[src/rtl/mc_ctrl_pkg.sv]
// rtl/mc_ctrl_pkg.sv - opcode, state and datapath-select code constants for the main control FSM (ILLEGAL_TRAP_EN adds TRAP)
package mc_ctrl_pkg;

    // Opcode field values (IR[31:26]) of the supported instruction subset
    localparam logic [5:0] OP_RTYPE = 6'b000000;
    localparam logic [5:0] OP_LW    = 6'b100011;
    localparam logic [5:0] OP_SW    = 6'b101011;
    localparam logic [5:0] OP_BEQ   = 6'b000100;
    localparam logic [5:0] OP_J     = 6'b000010;
    localparam logic [5:0] OP_ADDI  = 6'b001000;

    // alu_op codes
    localparam logic [1:0] ALU_ADD   = 2'b00;
    localparam logic [1:0] ALU_SUB   = 2'b01;
    localparam logic [1:0] ALU_FUNCT = 2'b10;

    // alu_src_b codes
    localparam logic [1:0] SRCB_B      = 2'b00;
    localparam logic [1:0] SRCB_FOUR   = 2'b01;
    localparam logic [1:0] SRCB_IMM    = 2'b10;
    localparam logic [1:0] SRCB_IMM_SH = 2'b11;

    // pc_source codes
    localparam logic [1:0] PCSRC_ALU    = 2'b00;
    localparam logic [1:0] PCSRC_ALUOUT = 2'b01;
    localparam logic [1:0] PCSRC_JUMP   = 2'b10;

    // State encoding is visible on state_o, so the values are fixed
`ifdef ILLEGAL_TRAP_EN
    typedef enum logic [3:0] {
        S_FETCH    = 4'd0,
        S_DECODE   = 4'd1,
        S_MEM_ADDR = 4'd2,
        S_MEM_RD   = 4'd3,
        S_MEM_WB   = 4'd4,
        S_MEM_WR   = 4'd5,
        S_R_EXE    = 4'd6,
        S_R_WB     = 4'd7,
        S_BEQ      = 4'd8,
        S_JMP      = 4'd9,
        S_ADDI_EXE = 4'd10,
        S_ADDI_WB  = 4'd11,
        S_TRAP     = 4'd12
    } state_t;
`else
    typedef enum logic [3:0] {
        S_FETCH    = 4'd0,
        S_DECODE   = 4'd1,
        S_MEM_ADDR = 4'd2,
        S_MEM_RD   = 4'd3,
        S_MEM_WB   = 4'd4,
        S_MEM_WR   = 4'd5,
        S_R_EXE    = 4'd6,
        S_R_WB     = 4'd7,
        S_BEQ      = 4'd8,
        S_JMP      = 4'd9,
        S_ADDI_EXE = 4'd10,
        S_ADDI_WB  = 4'd11
    } state_t;
`endif

    // States that wait on the memory handshake
    function automatic logic is_mem_state(input state_t s);
        return (s == S_FETCH) || (s == S_MEM_RD) || (s == S_MEM_WR);
    endfunction

endpackage

[src/rtl/mc_wait_counter.sv]
// rtl/mc_wait_counter.sv - saturating memory-wait counter with a one-cycle timeout pulse
module mc_wait_counter #(
    parameter int MEM_WAIT_MAX = 15
) (
    input  logic clk,
    input  logic reset,
    input  logic waiting,
    output logic mem_timeout
);

    localparam int CNT_W = $clog2(MEM_WAIT_MAX + 1);

    logic [CNT_W-1:0] count;

    // Count consecutive wait cycles; pulse once as the count lands on the limit, then saturate
    always_ff @(posedge clk) begin
        if (reset) begin
            count       <= '0;
            mem_timeout <= 1'b0;
        end else if (waiting) begin
            mem_timeout <= (count == CNT_W'(MEM_WAIT_MAX - 1));
            if (count != CNT_W'(MEM_WAIT_MAX)) begin
                count <= count + CNT_W'(1);
            end
        end else begin
            count       <= '0;
            mem_timeout <= 1'b0;
        end
    end

endmodule

[src/rtl/mc_main_control.sv]
// rtl/mc_main_control.sv - multi-cycle CPU main control FSM (optional ILLEGAL_TRAP_EN traps unknown opcodes)
module mc_main_control
    import mc_ctrl_pkg::*;
#(
    parameter int OP_W         = 6,
    parameter int MEM_WAIT_MAX = 15
) (
    input  logic            clk,
    input  logic            reset,
    input  logic [OP_W-1:0] opcode,
    input  logic            mem_ready,
    output logic            pc_write,
    output logic            pc_write_cond,
    output logic            i_or_d,
    output logic            mem_read,
    output logic            mem_write,
    output logic            ir_write,
    output logic            mem_to_reg,
    output logic [1:0]      pc_source,
    output logic [1:0]      alu_op,
    output logic            alu_src_a,
    output logic [1:0]      alu_src_b,
    output logic            reg_write,
    output logic            reg_dst,
    output logic            mem_timeout,
    output logic [3:0]      state_o
);

    state_t          state;
    state_t          state_nxt;
    state_t          dec_state;
    logic [OP_W-1:0] op_q;
    logic            waiting;

    // State register; the opcode is captured in DECODE so MEM_ADDR can pick read vs write
    always_ff @(posedge clk) begin
        if (reset) begin
            state <= S_FETCH;
            op_q  <= '0;
        end else begin
            state <= state_nxt;
            if (state == S_DECODE) begin
                op_q <= opcode;
            end
        end
    end

    // Next-state logic and Moore output decode (reset forces the FETCH view with strobes off)
    always_comb begin
        state_nxt     = state;
        dec_state     = reset ? S_FETCH : state;
        pc_write      = 1'b0;
        pc_write_cond = 1'b0;
        i_or_d        = 1'b0;
        mem_read      = 1'b0;
        mem_write     = 1'b0;
        ir_write      = 1'b0;
        mem_to_reg    = 1'b0;
        pc_source     = PCSRC_ALU;
        alu_op        = ALU_ADD;
        alu_src_a     = 1'b0;
        alu_src_b     = SRCB_B;
        reg_write     = 1'b0;
        reg_dst       = 1'b0;

        case (state)
            S_FETCH:    if (mem_ready) state_nxt = S_DECODE;
            S_DECODE: begin
                case (opcode)
                    OP_W'(OP_LW),
                    OP_W'(OP_SW):     state_nxt = S_MEM_ADDR;
                    OP_W'(OP_RTYPE):  state_nxt = S_R_EXE;
                    OP_W'(OP_BEQ):    state_nxt = S_BEQ;
                    OP_W'(OP_J):      state_nxt = S_JMP;
                    OP_W'(OP_ADDI):   state_nxt = S_ADDI_EXE;
`ifdef ILLEGAL_TRAP_EN
                    default:          state_nxt = S_TRAP;
`else
                    default:          state_nxt = S_FETCH;
`endif
                endcase
            end
            S_MEM_ADDR: state_nxt = (op_q == OP_W'(OP_LW)) ? S_MEM_RD : S_MEM_WR;
            S_MEM_RD:   if (mem_ready) state_nxt = S_MEM_WB;
            S_MEM_WR:   if (mem_ready) state_nxt = S_FETCH;
            S_R_EXE:    state_nxt = S_R_WB;
            S_ADDI_EXE: state_nxt = S_ADDI_WB;
`ifdef ILLEGAL_TRAP_EN
            S_TRAP:     state_nxt = S_TRAP;
`endif
            default:    state_nxt = S_FETCH;
        endcase

        case (dec_state)
            S_FETCH: begin
                mem_read  = 1'b1;
                alu_src_b = SRCB_FOUR;
                alu_op    = ALU_ADD;
                pc_source = PCSRC_ALU;
                ir_write  = mem_ready & ~reset;
                pc_write  = mem_ready & ~reset;
            end
            S_DECODE: begin
                alu_src_b = SRCB_IMM_SH;
                alu_op    = ALU_ADD;
            end
            S_MEM_ADDR, S_ADDI_EXE: begin
                alu_src_a = 1'b1;
                alu_src_b = SRCB_IMM;
                alu_op    = ALU_ADD;
            end
            S_MEM_RD: begin
                mem_read = 1'b1;
                i_or_d   = 1'b1;
            end
            S_MEM_WB: begin
                reg_write  = 1'b1;
                mem_to_reg = 1'b1;
            end
            S_MEM_WR: begin
                mem_write = 1'b1;
                i_or_d    = 1'b1;
            end
            S_R_EXE: begin
                alu_src_a = 1'b1;
                alu_src_b = SRCB_B;
                alu_op    = ALU_FUNCT;
            end
            S_R_WB: begin
                reg_write = 1'b1;
                reg_dst   = 1'b1;
            end
            S_BEQ: begin
                alu_src_a     = 1'b1;
                alu_src_b     = SRCB_B;
                alu_op        = ALU_SUB;
                pc_write_cond = 1'b1;
                pc_source     = PCSRC_ALUOUT;
            end
            S_JMP: begin
                pc_write  = 1'b1;
                pc_source = PCSRC_JUMP;
            end
            S_ADDI_WB:  reg_write = 1'b1;
            default: ;
        endcase
    end

    assign waiting = is_mem_state(state) & ~mem_ready;
    assign state_o = 4'(state);

    mc_wait_counter #(
        .MEM_WAIT_MAX (MEM_WAIT_MAX)
    ) u_wait_counter (
        .clk         (clk),
        .reset       (reset),
        .waiting     (waiting),
        .mem_timeout (mem_timeout)
    );

endmodule

[config.mk]
export PLATFORM = ihp-sg13g2
export DESIGN_NAME = mc_main_control
export DESIGN_NICKNAME = d
export VERILOG_FILES = /design/src/rtl/mc_ctrl_pkg.sv /design/src/rtl/mc_wait_counter.sv /design/src/rtl/mc_main_control.sv
export SDC_FILE = /design/constraint.sdc
export NUM_CORES = 1
export LEC_CHECK = 0
export ABC_AREA = 1
export BUFFER_PORTS_ARGS = -buffer_cell sg13g2_buf_1
export CORE_AREA = 30 30 93 96
export CTS_BUF_LIST = sg13g2_buf_8
export DETAILED_ROUTE_END_ITERATION = 8
export DIE_AREA = 0 0 123 126
export PLACE_DENSITY = 0.76
export SLEW_MARGIN = 20
export SYNTH_ARGS = -nofsm -noshare
export SYNTH_HDL_FRONTEND = slang
export SYNTH_SLANG_ARGS = --single-unit
[constraint.sdc]
create_clock -name clk -period 0.8 [get_ports clk]
set_input_delay 0.08 -clock clk [delete_from_list [all_inputs] [get_ports clk]]
set_output_delay 0.08 -clock clk [all_outputs]
set_load 0.005 [all_outputs]
# Yosys cells after proc, flatten, opt, wreduce, memory -nomap -nowiden
# Cells that the tools add are included.
[word_totals]
wordCells = 71
register_bits = 15
output_inout_bits = 21
input_bits = 9
[classes]
n_eq_ne = 28
reduce_logical = 13
n_mux = 20
bitwise = 5
add_sub_neg = 1
[ops]
columns = ["op", "count"]
rows = [
  ["$pmux 4 s7", 1],
  ["$eq 4x3->1 const B", 6],
  ["$eq 4x4->1 const B", 6],
  ["$pmux 4 s5", 1],
  ["$eq 6x6->1 const B", 3],
  ["$eq 4x2->1 const B", 4],
  ["$mux 4", 4],
  ["$reduce_or 2->1", 5],
  ["$mux 1", 9],
  ["$eq 4x1->1 const B", 2],
  ["$logic_not 4->1", 2],
  ["$pmux 2 s2", 2],
  ["$eq 6x2->1 const B", 1],
  ["$eq 6x3->1 const B", 1],
  ["$eq 6x4->1 const B", 1],
  ["$logic_not 6->1", 1],
  ["$ne 2x2->1 const B", 3],
  ["$pmux 2 s3", 1],
  ["$add 4x1->4 const B", 1],
  ["$ne 4x4->1 const B", 1],
  ["$reduce_or 4->1", 1],
  ["$mux 3", 1],
  ["$not 1->1", 3],
  ["$reduce_and 3->1", 1],
  ["other kinds (4)", 6],
]

# Depth between registers and ports, before layout
# Gate-level depths: netlist of run 1.
[depth]
ltp_word = 6
ltp_mapped = 8
depth_no_buf = 8

# Modules after synthesis
# A second synthesis of run 1 with hierarchy kept.
[unflattened]
cells_unflattened = 152
hier_area_um2 = 1897.8
[by_module_without_submodules]
columns = ["module", "n_inst", "area_each_um2", "seq_area_each_um2", "cells_per_inst"]
rows = [
  ["mc_main_control", 1, 1451.5, 489.9, 122],
  ["mc_wait_counter", 1, 446.3, 244.9, 30],
]

# Worst setup path after synthesis of run 1
# OpenSTA, ideal clock, no wires.
[synth_path]
path_kind = "register -> register"
startpoint = "register state[0] (netlist: state_o[0])"
endpoint = "register u_wait_counter.count[1]"
setup_ns = 0.135
synth_period_minus_slack_ns = 0.840
path_stages_with_launch = 7
slack_ns = -0.040
arrival_time_ns = 0.706
t_required_ns = 0.665
n_path_buf = 1
cell_sequence = "dfrbpq_1 buf_8 xnor2_1 nand2_2 nand2_2 nand3_1 nor3_1"
[synth_via]
elab_chain_len = 6
word_cells_on_any_way = 8
[synth_rtl]
columns = ["element", "line", "rtl"]
rows = [
  ["from (decl)", "mc_main_control.sv:29", "state_t state;"],
  ["from (signal assigned)", "mc_main_control.sv:41", "state <= state_nxt;"],
  ["$eq 4x2->1 / $logic_not 4->1 (equally long branches)", "mc_ctrl_pkg.sv:64", "return (s == S_FETCH) || (s == S_MEM_RD) || (s == S_MEM_WR);"],
  ["$logic_or 1x1->1", "mc_ctrl_pkg.sv:64", ""],
  ["$logic_or 1x1->1 *", "mc_ctrl_pkg.sv:64", ""],
  ["$and 1x1->1 *", "mc_main_control.sv:149", "assign waiting = is_mem_state(state) & ~mem_ready;"],
  ["$not 1->1 (no line) *", "-", ""],
  ["$reduce_or 2->1 (no line) *", "-", ""],
  ["to (signal assigned)", "mc_wait_counter.sv:23", "count <= count + CNT_W'(1);"],
  ["to (decl)", "mc_wait_counter.sv:13", "logic [CNT_W-1:0] count;"],
]
# Every way passes the cells marked *; elsewhere a longest branch is shown, timed or not.
# A chain may end at the register's enable or synchronous reset.

# Worst setup path after layout of run 1
[layout_path]
startpoint = "register state[1] (netlist: state_o[1])"
endpoint = "output port pc_write"
[layout_via]
elab_chain_len = 3
word_cells_on_any_way = 4
[layout_rtl]
columns = ["element", "line", "rtl"]
rows = [
  ["$mux 4 *", "mc_main_control.sv:51", "dec_state = reset ? S_FETCH : state;"],
  ["$eq 4x4->1 / $logic_not 4->1 (equally long branches)", "mc_main_control.sv:94", "case (dec_state)"],
  ["$pmux 1 s2 *", "mc_main_control.sv:94", ""],
  ["to (decl)", "mc_main_control.sv:12", "output logic pc_write,"],
]
# Marked as above.

==> impl_metrics.csv, run 1 <==
group,metric,value,unit
outcome,status,"finished with violations",
outcome,violations,"negative setup slack",
min_path,capture_endpoint_of_the_worst_hold_path,"op_q[4]",
floorplanning,core_region_area,0.004010,mm^2
flow_run,max_cap_violations,0,
power_and_ir_drop,power_density,713.3,mW/mm^2
sta,max_clock_freq,980.0,MHz
power_and_ir_drop,p_total,2.063,mW
sta,max_slew.worst_pin.slew,164.8,ps
logic_synthesis,ys_ff_latch,15,
grt,antenna_found_initial,0,
setup_path,endpoint_type_of_the_worst_setup_path,"output pin",
detailed_routing,routed_via_density,5.472,
power_and_ir_drop,power.share.switching,0.2001,
setup_path,startpoint_type,"register",
setup_path,crit_required,720,ps
setup_path,setup.reg_to_reg.worst_slack,-180,ps
setup_path,crit_path_start,"state_o[1]",
sta,finalSetupViolCount,31,
detailed_routing,via_total_after_detailed_routing,1357,
logic_synthesis,mappedNetlistArea,0.001845,mm^2
cells_and_area,finalCoreUtilization,0.7213,
logic_synthesis,synth.top_cells.by_area,"dfrbpq_1 40%, nor2_1 11%, nand2_1 9.0%, inv_1 5.9%, a21oi_1 5.9%",
grt,largest_net_degree_at_the_start_of_global_routing,9,
logic_synthesis,synth_warnings,1,
clock_tree,cts_tree,"done",
floorplanning,num_io_pins,30,
cells_and_area,final_net_count,256,
logic_synthesis,synth_area_per_cell,12.30,um^2
sta,final.hold.worst_slack,125.8,ps
clock_tree,cts_buffers,5,
sta,layout_worst_path_cycle_share,1.275,
cells_and_area,post_route_cells_drive_above_1_share,0.3750,
clock_tree,clk_latency,140,ps
logic_synthesis,synth_top_area_cell,"dfrbpq_1",
detailed_routing,drt_pre_antenna_iters,4,
floorplanning,design.die.area,0.01550,mm^2
detailed_routing,routed_wire_length_per_instance,23.23,um
setup_path,rr_startpoint,"state_o[2]",
detailed_routing,final_antenna_net_count,0,
floorplanning,fp-row-count,17,
clock_tree,clkSinkCount,15,
cells_and_area,layout_common_cells,"44 x buf_1, 31 x buf_2, 17 x inv_1, 15 x nor2_2, 15 x tiehi",
floorplanning,well_tap_count,0,
grt,overflow,0,
sta,max_slew_margin,0.9343,
sta,period_minus_slack,1020,ps
detailed_routing,drc,0,
detailed_routing,totalWireLength,5761,um
sta,slew_viol_final,0,
detailed_routing,first_iter_violations,95,
power_and_ir_drop,share_comb_of_total_power,0.126,
power_and_ir_drop,seqPwrFrac,0.526,
place,numPortBuffers,29,
grt,vias_in_the_first_global_route,1316,
grt,wire_length_of_the_first_global_routing_pass,8625,um
floorplanning,die_width,123,um
cells_and_area,area_delta_synth_final,56.74,%
cells_and_area,filler_cell_count,197,
sta,drv_fanout,0,
setup_path,worst_r2r_endpoint,"state_o[1]",
sta,final.setup.worst_slack,-220.4,ps
cells_and_area,antennaDiodeCount,0,
logic_synthesis,syn_inst,150,
cells_and_area,final_design_area_no_fill,0.002892,mm^2
sta,setup_repair_after_global_routing_missed_its_margin,"yes",
min_path,hold_start,"opcode[4]",
setup_path,path_depth_of_the_worst_reg2reg_path,9,
clock_tree,clk_path_buf_depth,2,
sta,worst_clock_skew,5.864,ps
clock_tree,cts_root_buffer,"buf_8",
setup_path,critical_path_class,"reg -> out",
place,postPlaceCellArea,0.002317,mm^2
logic_synthesis,netlist.area_leader.share,0.3982,
logic_synthesis,synthDistinctLibCells,21,
logic_synthesis,seq_area_frac_synth,0.3982,
setup_path,critPathMaxFanout,4,
power_and_ir_drop,p_int,1.650,mW
floorplanning,die_height,126,um
power_and_ir_drop,power.static_leakage,90.54,nW
place,placer_s_final_routability_congestion_estimate,0.5125,
clock_tree,hold_bufs_at_cts,0,
min_path,whs_path_depth,3,
grt,grt.total_usage,0.05025,
power_and_ir_drop,power.switching,412.7,uW
clock_tree,clkSlewWorstSetupHoldPaths,30,ps
min_path,min-delay-path-class,"in -> reg",
setup_path,arrival,940,ps
power_and_ir_drop,vdd_ir_drop_max,0.006308,V
power_and_ir_drop,p_clk_frac,0.349,
floorplanning,floorplan.initialDensity,0.4602,
sta,timing_hold_violations_final,0,
clock_tree,clock_tree.htree_level_count,2,
place,detailedPlacementHpwl,3627,um
cells_and_area,layout.cells.most_common,"buf_1",
==> area by class of cell <==
cell class / count / area (um^2) / area share
clock inverter: 3 / 16.33 / 0.005646
clock buffer: 5 / 117.9 / 0.04078
inverter: 24 / 148.8 / 0.05144
multi-input combinational: 105 / 1034 / 0.3576
timing repair buffer: 81 / 723.9 / 0.2503
sequential: 15 / 742.1 / 0.2566
tie: 15 / 108.9 / 0.03764
==> how the worst max path moves through the flow <==
stage | cells past startpoint | slack [ps] | endpoint
3_5_place_dp | 5 | -100 | u_wait_counter.count[1]
2_1_floorplan | 6 | -40 | u_wait_counter.count[1]
6_report | 6 | -220 | pc_write
4_1_cts | 7 | -140 | reg_write
5_1_grt | 6 | -260 | pc_write
3_3_place_gp | 5 | -70 | u_wait_counter.mem_timeout
==> power by group through the flow <==
stage | sequential, mW | combinational, mW | clock [mW]
6_report | 1.08 | 0.259 | 0.719
5_1_grt | 1.09 | 0.285 | 0.761
4_1_cts | 1.08 | 0.231 | 0.721
3_5_place_dp | 1.09 | 0.186 | 0
3_3_place_gp | 1.09 | 0.180 | 0
2_1_floorplan | 1.09 | 0.129 | 0
==> cell families (layout without fill, tap and decap cells) <==
kind of cell | Yosys count | in the layout | share of synthesized area
other | 1 | 15 | 0.003933
and+or+nand+nor | 81 | 81 | 0.3609
DFF | 15 | 15 | 0.3982
buffers and inverters | 29 | 113 | 0.1121
xor gates and xnor gates | 2 | 2 | 0.01573
AOI/OAI and AO/OA | 22 | 22 | 0.1091
==> what timing repair did <==
item,4_1_cts,5_1_grt
setup buffers,22,10
resized for setup,43,30
endpoints found under the setup margin,31,32
pin swaps,15,15
==> per-layer routing <==
layer   share of wire  routed length [um]  up-vias  track usage
Metal3           0.34                1930       73      0.06461
Metal5        0.00017                   1        -            0
Metal2           0.56                3245      610       0.1413
Metal4           0.10                 583        4     0.005976
Metal1              -                   -      670            -
==> sequential cells by signal (all words and copies together) (netlist names) <==
| register | cells |
|---|---|
| op_q | 6 |
| state_o | 4 |
| u_wait_counter.count | 4 |
| u_wait_counter.mem_timeout | 1 |
==> cell usage after synthesis <==
master	instances
nor2_1	27
nand2_1	23
inv_1	20
dfrbpq_1	15
a21oi_1	12
o21ai_1	9
nand3_1	8
nor3_1	6
inv_2	4
nand2_2	4
nand4_1	4
nor2b_1	4
buf_1	3
buf_8	2
nor2_2	2
xnor2_1	2
a22oi_1	1
nand2b_1	1
nand3b_1	1
or2_1	1
tiehi	1
==> per-stage QoR <==
stage	worst slack (ps)	cells	TNS (ps)
2_1_floorplan	-36.97	164	-216.7
3_3_place_gp	-65.21	215	-462.6
3_5_place_dp	-101.1	215	-991.3
4_1_cts	-139.4	243	-2483
5_1_grt	-256.0	248	-5464
6_report	-220.4	248	-3917
==> critical path: stages, from the launching register on <==
cell,delay (ps)
dfrbpq_2,200
buf_2,90
nor3_2,100
inv_2,80
nor3_2,120
or2_1,130
buf_2,90
Power figures use the tool's default switching activity.
==> run 2: changes to the inputs <==
==> constraint.sdc (replaced) <==
create_clock -name clk -period 0.8 [get_ports clk]
set_input_delay 0.24 -clock clk [delete_from_list [all_inputs] [get_ports clk]]
set_output_delay 0.24 -clock clk [all_outputs]
set_load 0.005 [all_outputs]
==> run 2 against run 1 <==
  * The run still ends with negative setup slack unresolved
  * Cell count increased by 6.9%
  * Total power increased by 0.85%
  * First-iteration DRC count shrank 25%
  * Sequential share of layout area down 1.6 points
  * Utilization up 4.8 points
  * Maximum frequency is 8.6% lower
  * Setup slack got worse by 97 ps
  * Non-clock buffer count is 17 higher
  * Clock skew fell by 2.6 ps
==> impl_metrics.csv, run 2 (synthesized netlist as in run 1, its figures left out) <==
group,metric,value,unit
outcome,status,"finished with violations",
outcome,violations,"negative setup slack",
grt,largest_net_degree_at_the_start_of_global_routing,9,
sta,finalSetupViolCount,33,
grt,antenna_found_initial,0,
power_and_ir_drop,vdd_ir_drop_max,0.01214,V
cells_and_area,area_delta_synth_final,67.06,%
clock_tree,clk_path_buf_depth,2,
cells_and_area,layout_common_cells,"64 x buf_1, 27 x buf_2, 16 x nor2_2, 15 x inv_1, 15 x tiehi",
floorplanning,core_region_area,0.004010,mm^2
setup_path,startpoint_type,"register",
clock_tree,clkSlewWorstSetupHoldPaths,30,ps
cells_and_area,final-instance-count-excl-fill,265,
grt,vias_in_the_first_global_route,1293,
detailed_routing,routed_via_density,5.332,
sta,max_slew_margin,0.9437,
setup_path,timing.critical_path.cells,"nor3_2 -> inv_2 -> nor2_2 -> inv_2 -> a22oi_1 -> buf_2",
grt,wire_length_of_the_first_global_routing_pass,8287,um
sta,max_slew.worst_pin.slew,141.1,ps
place,pre_cts_ws,-284.5,ps
cells_and_area,post_route_cells_drive_above_1_share,0.3585,
sta,setup_repair_after_global_routing_missed_its_margin,"yes",
flow_run,max_cap_violations,0,
setup_path,critical_path_class,"reg -> out",
min_path,min-delay-path-class,"reg -> reg",
floorplanning,die_height,126,um
detailed_routing,totalWireLength,5665,um
sta,slew_viol_final,0,
power_and_ir_drop,power_density,674.8,mW/mm^2
cells_and_area,top_register,"op_q",
clock_tree,clock_tree.htree_level_count,2,
sta,drv_fanout,0,
detailed_routing,final_antenna_net_count,0,
power_and_ir_drop,power.static_leakage,84.61,nW
setup_path,critical-path-slowest-cell,"dfrbpq_2",
sta,max_clock_freq,895.4,MHz
sta,layout_worst_path_cycle_share,1.396,
floorplanning,die_width,123,um
sta,fin_setup_tns,-7500,ps
setup_path,max_stage_delay,220,ps
sta,final.setup.worst_slack,-316.9,ps
clock_tree,hold_bufs_at_cts,0,
cells_and_area,layout.cells.most_common,"buf_1",
detailed_routing,via_total_after_detailed_routing,1413,
cells_and_area,largest_register_ffs,6,
clock_tree,cts_root_buffer,"buf_8",
setup_path,critPathMaxFanout,6,
grt,grt.total_usage,0.04781,
setup_path,endpoint_type_of_the_worst_setup_path,"output pin",
floorplanning,well_tap_count,0,
detailed_routing,routed_wire_length_per_instance,21.38,um
setup_path,arrival,880,ps
grt,overflow,0,
place,placer_s_final_routability_congestion_estimate,0.5617,
place,placedCellCount,230,
clock_tree,clkSinkCount,15,
floorplanning,fp-row-count,17,
detailed_routing,first_iter_violations,71,
clock_tree,clk_latency,140,ps
sta,period_minus_slack,1117,ps
clock_tree,cts_tree,"done",
detailed_routing,drc,0,
clock_tree,cts_buffers,5,
floorplanning,design.die.area,0.01550,mm^2
floorplanning,num_io_pins,30,
cells_and_area,final_net_count,273,
detailed_routing,drt_pre_antenna_iters,4,
sta,timing_hold_violations_final,0,
setup_path,cp_common_cell,"inv_2",
place,detailedPlacementHpwl,3789,um
sta,worst_clock_skew,3.247,ps
cells_and_area,antennaDiodeCount,0,
setup_path,crit_required,560,ps
floorplanning,floorplan.initialDensity,0.4602,
place,numPortBuffers,29,
run 2: changes by cell type in the layout (fill, tap and decap cells not counted), moves of 2 or more:
cell / previous run / this run
inv_4: 0 / 2
inv_1: 17 / 15
buf_1: 44 / 64
buf_2: 31 / 27
run 2: path summary, 6_finish.rpt:
kind	endpoint	slack, ps	from	depth (start not counted)
max	reg_write	-320	state_o[1]	6
min	op_q[5]	290	op_q[5]	2
min reg2reg	op_q[5]	290	op_q[5]	2
max reg2reg	u_wait_counter.count[1]	-280	state_o[2]	9
run 2: report_power, final:
group	switching (mW)	internal, mW	total, mW
Clock	0.231	0.470	0.701
Combinational	0.156	0.138	0.294
Sequential	0.0188	1.07	1.08
run 2: worst max-delay path, delay by kind of cell, from the launching register on:
family	cells	cell delay, ps
buffers and inverters	3	230
flip-flops	1	220
AO/OA/AOI/OAI	1	90
AND/OR/NAND/NOR	2	210
run 2: layer usage:
| metal | GRT usage | vias to the layer above | wire length, um |
|---|---|---|---|
| Metal1 | - | 703 | - |
| Metal5 | 0 | - | 0 |
| Metal2 | 0.1365 | 634 | 3039 |
| Metal3 | 0.06326 | 76 | 2119 |
| Metal4 | 0.001195 | 0 | 507 |
run 2: area by class of cell:
class	instances	area, um^2
Clock buffer	5	117.9
Clock inverter	3	16.33
Fill cell	168	927.2
Inverter	24	159.7
Multi-Input combinational cell	105	1051
Sequential cell	15	742.1
Tie cell	15	108.9
Timing Repair Buffer	98	887.2
run 2: per-stage QoR:
step	cell area, um^2	hold slack, ps	total power [mW]	util
2_1_floorplan	1994	269.2	1.220	-
3_3_place_gp	2471	277.4	1.297	0.6163
3_5_place_dp	2471	288.4	1.309	0.6163
4_1_cts	2939	296.4	2.062	0.7330
5_1_grt	3083	311.5	2.165	0.7688
6_report	3083	294.0	2.080	0.7688
run 2: timing repair:
item	4_1_cts	5_1_grt
resized for setup	48	26
setup buffers	16	15
endpoints found under the hold margin	0	0
pin swaps	15	13
setup endpoints to repair	31	33
==> run 3: changes to the inputs <==
CORE_AREA = 18 18 81 84   (was 30 30 93 96)
DIE_AREA = 0 0 99 102   (was 0 0 123 126)
==> run 3 against run 2 <==
  * Utilization grew 0.27 points
  * Highest routed layer unchanged
  * Setup slack gained 45 ps
  * Register-to-register slack gained 60 ps
  * Global-route usage grew 1.9 points
  * Sequential share of layout area shrank 0.085 points
  * Cell count shrank 1.9%
  * The run still ends with negative setup slack unresolved
  * Total power shrank 0.22%
==> impl_metrics.csv, run 3 (synthesized netlist as in run 1, its figures left out) <==
group,metric,value,unit
setup_path,critPathMaxFanout,4,
setup_path,cp_common_cell,"buf_1",
detailed_routing,drt_pre_antenna_iters,4,
detailed_routing,wl_metal3,1900,um
setup_path,max_stage_delay,200,ps
setup_path,critical-path-slowest-cell,"dfrbpq_2",
power_and_ir_drop,vdd_ir_drop_max,0.009294,V
detailed_routing,first_iter_violations,89,
grt,overflow,0,
cells_and_area,layout_common_cells,"58 x buf_1, 24 x buf_2, 17 x nor2_2",
grt,largest_net_degree_at_the_start_of_global_routing,9,
setup_path,rr_startpoint,"state_o[1]",
clock_tree,cts_tree,"done",
detailed_routing,final_antenna_net_count,0,
sta,max_slew_margin,0.9372,
floorplanning,fp-row-count,17,
floorplanning,floorplan.initialDensity,0.4602,
setup_path,crit_required,560,ps
setup_path,startpoint_type,"register",
cells_and_area,antennaDiodeCount,0,
sta,max_slew.worst_pin.slew,157.4,ps
cells_and_area,layout.cells.most_common,"buf_1",
cells_and_area,top_register,"op_q",
floorplanning,core_region_area,0.004010,mm^2
sta,setup_repair_after_global_routing_missed_its_margin,"yes",
setup_path,timing.critical_path.cells,"nor2_2 -> inv_2 -> buf_1 -> nor3_2 -> or2_1 -> buf_1",
sta,max_clock_freq,933.0,MHz
setup_path,cp.buffers_inverters,3,
floorplanning,num_io_pins,30,
grt,vias_in_the_first_global_route,1279,
grt,grt.total_usage,0.06675,
sta,finalSetupViolCount,33,
place,placer_s_final_routability_congestion_estimate,0.4704,
floorplanning,die_height,102,um
cells_and_area,final-instance-count-excl-fill,260,
floorplanning,die_width,99,um
grt,wire_length_of_the_first_global_routing_pass,7538,um
clock_tree,clk_latency,140,ps
min_path,whs_path_depth,2,
setup_path,critical_path.top_delay_family,"simple AND/OR/NAND/NOR gates",
clock_tree,clkSinkCount,15,
place,placedCellCount,233,
power_and_ir_drop,power.static_leakage,84.74,nW
sta,layout_worst_path_cycle_share,1.340,
sta,worst_clock_skew,2.347,ps
place,detailedPlacementHpwl,3414,um
detailed_routing,totalWireLength,5001,um
detailed_routing,routed_wire_length_per_instance,19.23,um
clock_tree,clk_path_buf_depth,2,
clock_tree,clock_tree.htree_level_count,2,
outcome,status,"finished with violations",
sta,slew_viol_final,0,
detailed_routing,via_total_after_detailed_routing,1328,
place,postPlaceCellArea,0.002489,mm^2
floorplanning,design.die.area,0.01010,mm^2
min_path,hold_start,"op_q[5]",
sta,fin_setup_tns,-5585,ps
cells_and_area,finalCoreUtilization,0.7715,
setup_path,worst_r2r_endpoint,"u_wait_counter.count[2]",
setup_path,endpoint_type_of_the_worst_setup_path,"output pin",
setup_path,setup.reg_to_reg.worst_slack,-220,ps
min_path,min-delay-path-class,"reg -> reg",
setup_path,arrival,830,ps
sta,drv_fanout,0,
sta,period_minus_slack,1072,ps
place,numPortBuffers,29,
setup_path,critical_path_class,"reg -> out",
power_and_ir_drop,power_density,671.0,mW/mm^2
cells_and_area,area_delta_synth_final,67.65,%
setup_path,path_depth_of_the_worst_reg2reg_path,8,
sta,timing_hold_violations_final,0,
detailed_routing,routed_via_density,5.108,
detailed_routing,drc,0,
floorplanning,well_tap_count,0,
clock_tree,cts_root_buffer,"buf_8",
sta,final.setup.worst_slack,-271.8,ps
flow_run,max_cap_violations,0,
cells_and_area,final_net_count,269,
sta,final.hold.worst_slack,300.6,ps
setup_path,path_depth,6,
clock_tree,clkSlewWorstSetupHoldPaths,20,ps
cells_and_area,largest_register_ffs,6,
detailed_routing,metal4_wirelength_from_detailed_routing,287,um
grt,antenna_found_initial,0,
detailed_routing,wl_metal2,2812,um
cells_and_area,post_route_cells_drive_above_1_share,0.3731,
min_path,capture_endpoint_of_the_worst_hold_path,"op_q[5]",
outcome,violations,"negative setup slack",
cells_and_area,final_design_area_no_fill,0.003094,mm^2
cells_and_area,filler_cell_count,164,
clock_tree,cts_buffers,5,
## run 3: power by group
part / internal [mW] / switching (mW)
clock: 0.466 / 0.221
sequential: 1.07 / 0.0220
combinational: 0.150 / 0.150
total: 1.68 / 0.392
## run 3: worst max-delay path by stage
stage                from           end  slack [ps]
2_1_floorplan  state_o[2]  alu_src_b[1]         -80
3_3_place_gp        reset      pc_write        -180
3_5_place_dp        reset      pc_write        -230
4_1_cts        state_o[3]      pc_write        -240
5_1_grt        state_o[3]      pc_write        -340
6_report       state_o[2]      pc_write        -270
## run 3: worst register-to-register path: stages (launching register included)
cell and delay [ps]:
dfrbpq_2 240, buf_2 110, xnor2_1 100, nand2_2 70
buf_2 90, nand2_2 40, nand3_1 80, buf_4 110
nor3_2 70
## run 3: per-stage QoR
step	power, mW	setup WS [ps]
2_1_floorplan	1.220	-84.11
3_3_place_gp	1.297	-183.4
3_5_place_dp	1.306	-230.5
4_1_cts	2.057	-241.8
5_1_grt	2.165	-338.3
6_report	2.076	-271.8
## run 3: what timing repair did
item	4_1_cts	5_1_grt
hold buffers	0	0
setup endpoints to repair	31	33
resized for setup	42	33
pin swaps	12	14
setup buffers	15	9
## run 3: layout make-up
cell class | instances | area [um^2] | share of cell area
clock buffer | 5 | 117.9 | 0.03812
clock inverter | 2 | 10.89 | 0.003519
inverter | 24 | 157.9 | 0.05103
multi-input combinational | 105 | 1052 | 0.3402
sequential | 15 | 742.1 | 0.2399
tie | 15 | 108.9 | 0.03519
timing repair buffer | 94 | 903.6 | 0.2921
## run 3: layer usage
layer	vias up	part of all wire	GRT usage
Metal5	-	0	0
Metal3	41	0.38	0.08770
Metal1	693	-	-
Metal2	594	0.56	0.1899
Metal4	0	0.057	0
